<file path="src/rtl/spi_controller.sv">
// spi_controller: SPI mode-0 write initiator.
// Accepts one {rw, addr, wdata} request while idle and serialises it MSB first
// as a 16-bit frame on nCS/SCLK/COPI. SCLK half-period is CLK_DIV clk cycles.
//
// Ports:
//   clk, rst_n        system clock, synchronous active-low reset
//   start             request, sampled only while busy = 0
//   rw, addr, wdata   frame bit 15, bits 14:8, bits 7:0 (captured with start)
//   busy              high from acceptance until done
//   done              one-cycle pulse at frame completion
//   nCS, SCLK, COPI   SPI chip select (active low), clock (idles low), data
module spi_controller #(
  parameter int unsigned CLK_DIV = 4
) (
  input  logic       clk,
  input  logic       rst_n,
  input  logic       start,
  input  logic       rw,
  input  logic [6:0] addr,
  input  logic [7:0] wdata,
  output logic       busy,
  output logic       done,
  output logic       nCS,
  output logic       SCLK,
  output logic       COPI
);

  localparam int unsigned FRAME_W = 16;
  localparam int unsigned CNT_W   = 8;
  localparam int unsigned BIT_W   = 5;
  localparam logic [CNT_W-1:0] HALF_RELOAD = CNT_W'(CLK_DIV - 1);
  localparam logic [BIT_W-1:0] LAST_BIT    = BIT_W'(FRAME_W);

  typedef enum logic [2:0] {IDLE, SETUP, SHIFT, HOLD, GAP} state_t;

  state_t             state_q, state_d;
  logic [FRAME_W-1:0] sr_q, sr_d;
  logic [CNT_W-1:0]   div_q, div_d;
  logic [BIT_W-1:0]   bit_q, bit_d;
  logic               busy_d, done_d, ncs_d, sclk_d, copi_d;
  logic               div_zero;

  // State and registered outputs
  always_ff @(posedge clk) begin
    if (!rst_n) begin
      state_q <= IDLE;
      sr_q    <= '0;
      div_q   <= '0;
      bit_q   <= '0;
      busy    <= 1'b0;
      done    <= 1'b0;
      nCS     <= 1'b1;
      SCLK    <= 1'b0;
      COPI    <= 1'b0;
    end else begin
      state_q <= state_d;
      sr_q    <= sr_d;
      div_q   <= div_d;
      bit_q   <= bit_d;
      busy    <= busy_d;
      done    <= done_d;
      nCS     <= ncs_d;
      SCLK    <= sclk_d;
      COPI    <= copi_d;
    end
  end

  // Next-state and next-output logic; every phase lasts one half-period
  always_comb begin
    state_d  = state_q;
    sr_d     = sr_q;
    div_d    = div_q;
    bit_d    = bit_q;
    busy_d   = busy;
    done_d   = 1'b0;
    ncs_d    = nCS;
    sclk_d   = SCLK;
    copi_d   = COPI;
    div_zero = (div_q == '0);

    case (state_q)
      IDLE: begin
        if (start) begin
          sr_d    = {rw, addr, wdata};
          ncs_d   = 1'b0;
          copi_d  = rw;
          busy_d  = 1'b1;
          div_d   = HALF_RELOAD;
          bit_d   = '0;
          state_d = SETUP;
        end
      end

      SETUP: begin
        if (div_zero) begin
          sclk_d  = 1'b1;
          bit_d   = BIT_W'(1);
          div_d   = HALF_RELOAD;
          state_d = SHIFT;
        end else begin
          div_d = div_q - CNT_W'(1);
        end
      end

      SHIFT: begin
        if (div_zero) begin
          div_d = HALF_RELOAD;
          if (!SCLK) begin
            sclk_d = 1'b1;
            bit_d  = bit_q + BIT_W'(1);
          end else begin
            sclk_d = 1'b0;
            if (bit_q == LAST_BIT) begin
              state_d = HOLD;
            end else begin
              // Rotate rather than shift so the register never loses a bit;
              // the next COPI bit is always sitting just below the MSB.
              sr_d   = {sr_q[FRAME_W-2:0], sr_q[FRAME_W-1]};
              copi_d = sr_q[FRAME_W-2];
            end
          end
        end else begin
          div_d = div_q - CNT_W'(1);
        end
      end

      HOLD: begin
        if (div_zero) begin
          ncs_d   = 1'b1;
          copi_d  = 1'b0;
          div_d   = HALF_RELOAD;
          state_d = GAP;
        end else begin
          div_d = div_q - CNT_W'(1);
        end
      end

      GAP: begin
        if (div_zero) begin
          done_d  = 1'b1;
          busy_d  = 1'b0;
          bit_d   = '0;
          state_d = IDLE;
        end else begin
          div_d = div_q - CNT_W'(1);
        end
      end

      default: state_d = IDLE;
    endcase
  end

endmodule
</file>
<file path="config.mk">
export PLATFORM = ihp-sg13g2
export DESIGN_NAME = spi_controller
export DESIGN_NICKNAME = d
export VERILOG_FILES = /design/src/rtl/spi_controller.sv
export SDC_FILE = /design/constraint.sdc
export NUM_CORES = 1
export LEC_CHECK = 0
export CAP_MARGIN = 20
export CORE_MARGIN = 20
export CORE_UTILIZATION = 56
export CTS_CLUSTER_DIAMETER = 200
export DETAILED_ROUTE_END_ITERATION = 16
export DONT_BUFFER_PORTS = 1
export GPL_TIMING_DRIVEN = 1
export PLACE_DENSITY = 0.85
export RECOVER_POWER = 100
export SLEW_MARGIN = 20
export SYNTH_ARGS = -nofsm -noshare
export SYNTH_HDL_FRONTEND = slang
export SYNTH_SLANG_ARGS = --single-unit
</file>
<file path="constraint.sdc">
create_clock -name clk -period 1 [get_ports clk]
set_input_delay 0.1 -clock clk [delete_from_list [all_inputs] [get_ports clk]]
set_output_delay 0.1 -clock clk [all_outputs]
set_load 0.05 [all_outputs]
</file>
==> results of run 1 <==
==> cell families (layout without fill, tap and decap cells) <==
logic type | count (synthesis) | after routing | synth area share [%]
other | 1 | 37 | 0.186
XOR/XNOR | 2 | 2 | 0.746
flip-flops | 37 | 37 | 46.6
AND/OR/NAND/NOR | 107 | 107 | 25.8
buffers and inverters | 20 | 106 | 4.19
AO/OA/AOI/OAI | 57 | 57 | 14.6
multiplexers | 17 | 17 | 7.92
==> stage by stage <==
step	setup WS, ns	cell area [um2]	TNS, ns	total power, mW
after detailed placement	-0.137	4600	-3.33	3.29
after global placement	-0.111	4600	-2.50	3.26
after global routing	-0.245	5160	-7.27	4.53
after CTS	-0.141	5020	-3.13	4.20
after floorplan	-0.109	4240	-0.719	3.01
final	-0.175	5160	-4.97	4.34
==> path summary, 6_finish.rpt <==
check	cells after the start	start	to	slack, ns
max reg2reg	7	div_q[3]$_SDFFE_PN0P_	sr_q[6]$_SDFFE_PN0P_	-0.18
max	7	div_q[3]$_SDFFE_PN0P_	sr_q[6]$_SDFFE_PN0P_	-0.18
min	3	rst_n	bit_q[1]$_SDFFE_PN0P_	0.05
min reg2reg	2	sr_q[2]$_SDFFE_PN0P_	sr_q[2]$_SDFFE_PN0P_	0.30
==> cells in the mapped netlist, drive strengths merged <==
cell type	instances
xor2	1
nand2	27
dfrbpq	37
buf	13
nand2b	23
inv	7
or4	3
nand3	6
tiehi	1
nor4	5
and2	7
nor3	4
a21o	5
and3	2
a21oi	32
mux2	17
xnor2	1
and4	1
nor2	13
o21ai	13
a22oi	3
nand3b	4
a221oi	4
or3	2
nand4	1
or2	6
nor2b	3
==> critical path, cell delays in order, from the launching register on <==
cell      delay [ns]
dfrbpq_2        0.20
or4_1           0.23
nor4_2          0.13
a22oi_1         0.12
buf_8           0.12
buf_16          0.08
nand2b_1        0.10
a21oi_1         0.07
==> sequential cells by signal, indices dropped and copies added, names as in the netlist <==
signal / cells
busy: 1
SCLK: 1
bit_q: 5
nCS: 1
COPI: 1
done: 1
div_q: 8
sr_q: 16
state_q: 3
==> power groups by stage <==
stage / registers, mW / clock network, mW / logic (mW)
3_3_place_gp: 2.31 / 0 / 0.952
4_1_cts: 2.29 / 0.739 / 1.17
3_5_place_dp: 2.31 / 0 / 0.977
2_1_floorplan: 2.34 / 0 / 0.667
5_1_grt: 2.31 / 0.798 / 1.42
6_report: 2.30 / 0.730 / 1.32
==> layout make-up <==
| type | count | area (um2) | area share (%) |
|---|---|---|---|
| Multi-Input combinational cell | 183 | 2050 | 39.7 |
| Timing Repair Buffer | 84 | 811 | 15.7 |
| Sequential cell | 37 | 1830 | 35.4 |
| Clock buffer | 12 | 152 | 2.95 |
| Clock inverter | 3 | 16.3 | 0.316 |
| Tie cell | 37 | 269 | 5.20 |
| Inverter | 7 | 38.1 | 0.738 |
==> layer usage <==
layer	share of wire (%)	wire (um)	vias to the layer above	GRT usage, %
Metal4	5.9	474	0	0
Metal2	54	4400	954	20.2
Metal1	-	-	1076	-
Metal3	40	3210	81	10.2
Metal5	0	0	-	0
==> what timing repair did <==
| item | CTS | global route |
|---|---|---|
| endpoints found under the hold margin | 5 | 0 |
| resized for setup | 26 | 25 |
| setup endpoints to repair | 36 | 37 |
| hold buffers | 1 | 0 |
| pin swaps | 25 | 21 |
| setup buffers | 15 | 5 |
==> out/metrics.csv, run 1 <==
metric,value,unit
status,finished with violations,
violations,setup timing,
cts_htree_levels,3,
switchingPower,1.09,mW
start_util,59.1,%
dr.pass1.iters,4,
final_common_cell,buf_1,
hold_ws,0.0458,ns
yosysUniqueCellTypes,35,
period_share,118,%
grt_overflow,0,
drtAntennaViolNets,0,
period_minus_slack,1.18,ns
netlist_instances,241,
avgViaCountPerCell,5.82,
start_kind,register,
gp_congestion,0.494,
worst-setup-path-type,reg2reg,
tritoncts,done,
dpl.hpwl,5470,um
rsz0062_at_grt,true,
syn_avg_cell_area,16.2,um2
yosysWarnings,1,
cts.sinks,37,
drt_first_iter_violations,161,
power.internal,3.25,mW
cts-root-buf,buf_4,
netlist.area_leader.share,46.6,%
fin_cells,363,
required,1.10,ns
fin_skew,0.00448,ns
drc,0,
max-clock-path-buffers,2,
maxCapViolCount,0,
core,6590,um2
swShare,25.1,%
via_count,2111,
cts.reportedPaths.clkPinSlew,0.04,ns
area_growth,32.6,%
seq_area_frac_synth,46.6,%
clkLatencyLatePin,0.23,ns
ys_ff_latch,37,
vdd_drop_max,5.87,mV
pin_count,24,
numCtsBuffers,9,
setup_viol,37,
rows,21,
drv_slew,0,
setup_slack,-0.175,ns
hold_path_class,in2reg,
routedWlPerCell,22.3,um
fillers,260,
grt_pass1_vias,2099,
die_x,123,um
drive_gt1_share,19.8,%
maxSlewHeadroom,88.5,%
synth_largest_area_cell,dfrbpq_1,
post-route-util,78.3,%
drv_fanout,0,
die_h,123,um
cp_max_fo,8,
grt_use_total,7.27,%
static-leakage-power,126,nW
worst_setup_path_end_kind,register,
p_clk_share,16.8,%
layout_common_cells,"buf_1, tiehi, dfrbpq_1",
finalWirelength,8080,um
arrival,1.28,ns
insertedDiodeCount,0,
pwr-share-seq,52.9,%
netlist_area,3890,um2
max_freq,851,MHz
finalHoldViolations,0,
grt_pass1_wl,12600,um
fin_nets,378,
die_area,15200,um2
p_per_area,841,nW/um2
place_inst,331,
tightest_slew,0.289,ns
tap_cells,0,
combPwrFrac,30.3,%
yosys-top-cells-area,"dfrbpq_1, mux2_1, a21oi_1, nand2b_1, nand2_1",
grt_max_degree,9,
io_buffers,0,
antenna_found_initial,0,
Power figures use the tool's default switching activity.
==> run 2: changes to the inputs <==
--- a/config.mk
+++ b/config.mk
@@ -7,12 +7,12 @@
 export LEC_CHECK = 0
 export CAP_MARGIN = 20
 export CORE_MARGIN = 20
-export CORE_UTILIZATION = 56
+export CORE_UTILIZATION = 30
 export CTS_CLUSTER_DIAMETER = 200
 export DETAILED_ROUTE_END_ITERATION = 16
 export DONT_BUFFER_PORTS = 1
 export GPL_TIMING_DRIVEN = 1
-export PLACE_DENSITY = 0.85
+export PLACE_DENSITY = 0.54
 export RECOVER_POWER = 100
 export SLEW_MARGIN = 20
 export SYNTH_ARGS = -nofsm -noshare
==> run 2 against run 1 <==
  * The run still ends with setup timing unresolved
  * Clock power grew 5.5%
  * Cell count rose by 3.3%
  * Die area rose by 56%
  * Critical endpoint is now sr_q[7]$_SDFFE_PN0P_
==> out/metrics.csv, run 2 (synthesized netlist as in run 1, its figures left out) <==
metric,value,unit
status,finished with violations,
violations,setup timing,
max-clock-path-buffers,2,
gp_congestion,0.485,
worst_setup_path_end_kind,register,
required,1.11,ns
largest_reg_flops,16,
tritoncts,done,
finalWirelength,7780,um
drt_first_iter_violations,115,
layout_common_cells,"buf_1, tiehi, dfrbpq_1",
tap_cells,0,
drive_gt1_share,17.3,%
cts-root-buf,buf_4,
drtAntennaViolNets,0,
max_stage_delay,0.22,ns
io_buffers,0,
final_common_cell,buf_1,
rsz0062_at_grt,true,
grt_pass1_vias,2045,
period_minus_slack,1.18,ns
drv_slew,0,
area_growth,34.6,%
grt_overflow,0,
crit_chain,or4_1 > nor4_2 > a22oi_1 > buf_8 > buf_8 > nand2b_1 > a21oi_2,
finalHoldViolations,0,
dr.pass1.iters,4,
worst-setup-path-type,reg2reg,
grt_max_degree,9,
core,12500,um2
p_per_area,834,nW/um2
grt_use_total,4.73,%
hold_path_class,in2reg,
cts.sinks,37,
largest_register,sr_q,
die_h,154,um
routedWlPerCell,20.8,um
cts_htree_levels,3,
tightest_slew,0.221,ns
grt_pass1_wl,12600,um
fillers,793,
fin_nets,389,
cts.reportedPaths.clkPinSlew,0.04,ns
die_x,154,um
setup_slack,-0.178,ns
dpl.hpwl,5780,um
crit_slowest_cell,or4_1,
antenna_found_initial,0,
static-leakage-power,476,nW
pin_count,24,
insertedDiodeCount,0,
start_kind,register,
numCtsBuffers,9,
via_count,2011,
rows,29,
avgViaCountPerCell,5.36,
vdd_drop_max,38.3,mV
max_freq,849,MHz
start_util,31.2,%
crit_top_cell,buf_8,
fin_skew,0.00493,ns
arrival,1.28,ns
hold_ws,0.0365,ns
clkLatencyLatePin,0.23,ns
period_share,118,%
reg_top3,"sr_q (16), div_q (8), bit_q (5)",
cp_max_fo,8,
maxSlewHeadroom,91.2,%
drv_fanout,0,
setup_viol,37,
die_area,23700,um2
finalSetupTns,-4.52,ns
drc,0,
maxCapViolCount,0,
==> run 2: changes by cell type in the layout (fill, tap and decap cells not counted), moves of 2 or more <==
cell	change
a21oi_1	+8
a21oi_2	-8
buf_1	+7
buf_2	+5
buf_4	-4
buf_8	+4
dfrbpq_1	+2
dfrbpq_2	-2
==> run 2: final timing paths <==
kind | from | to | slack, ns | cells after the start
setup / recovery | div_q[1]$_SDFFE_PN0P_ | sr_q[7]$_SDFFE_PN0P_ | -0.18 | 7
hold / removal | rst_n | sr_q[15]$_SDFFE_PN0P_ | 0.04 | 2
setup reg to reg | div_q[1]$_SDFFE_PN0P_ | sr_q[7]$_SDFFE_PN0P_ | -0.18 | 7
hold reg to reg | sr_q[8]$_SDFFE_PN0P_ | sr_q[8]$_SDFFE_PN0P_ | 0.30 | 2
==> run 2: stage by stage <==
stage	util (%)	power [mW]	setup WS [ns]	area [um2]	std cells
final	42.0	4.37	-0.178	5240	375
after detailed placement	37.6	3.35	-0.176	4680	338
after global routing	42.0	4.58	-0.245	5240	375
after global placement	37.6	3.33	-0.130	4680	338
after CTS	41.2	4.33	-0.172	5140	371
after floorplan	-	3.01	-0.109	4240	277
==> run 2: critical path: cells and delay by family (launching register included) <==
| kind | cells | cell delay (ns) |
|---|---|---|
| compound gates | 2 | 0.20 |
| flops | 1 | 0.19 |
| buf+inv | 2 | 0.21 |
| simple gates | 3 | 0.44 |
==> run 2: layout make-up <==
type | instances | area [um2] | share of cell area [%]
Timing Repair Buffer | 95 | 936 | 17.9
Sequential cell | 37 | 1820 | 34.8
Clock inverter | 3 | 16.3 | 0.312
Tie cell | 37 | 269 | 5.12
Multi-Input combinational cell | 183 | 1990 | 38.0
Clock buffer | 13 | 160 | 3.05
Inverter | 7 | 43.5 | 0.831
==> run 2: timing repair <==
| action | in CTS | in global routing |
|---|---|---|
| hold endpoints to repair | 5 | 0 |
| setup buffers | 17 | 5 |
| setup endpoints to repair | 36 | 37 |
| gates resized for setup | 32 | 9 |
| pin swaps | 23 | 16 |
| hold buffers | 1 | 0 |
==> run 2: report_power, final <==
part / switching [mW] / internal, mW
clock: 0.386 / 0.384
sequential: 0.0690 / 2.22
combinational: 0.618 / 0.699
==> run 2: per-layer routing <==
layer	up-vias	routed length [um]	global-route usage, %	part of all wire, %
Metal1	1095	-	-	-
Metal5	-	0	0	0
Metal4	0	117	0	1.5
Metal3	25	3350	7.28	43
Metal2	891	4320	12.2	55
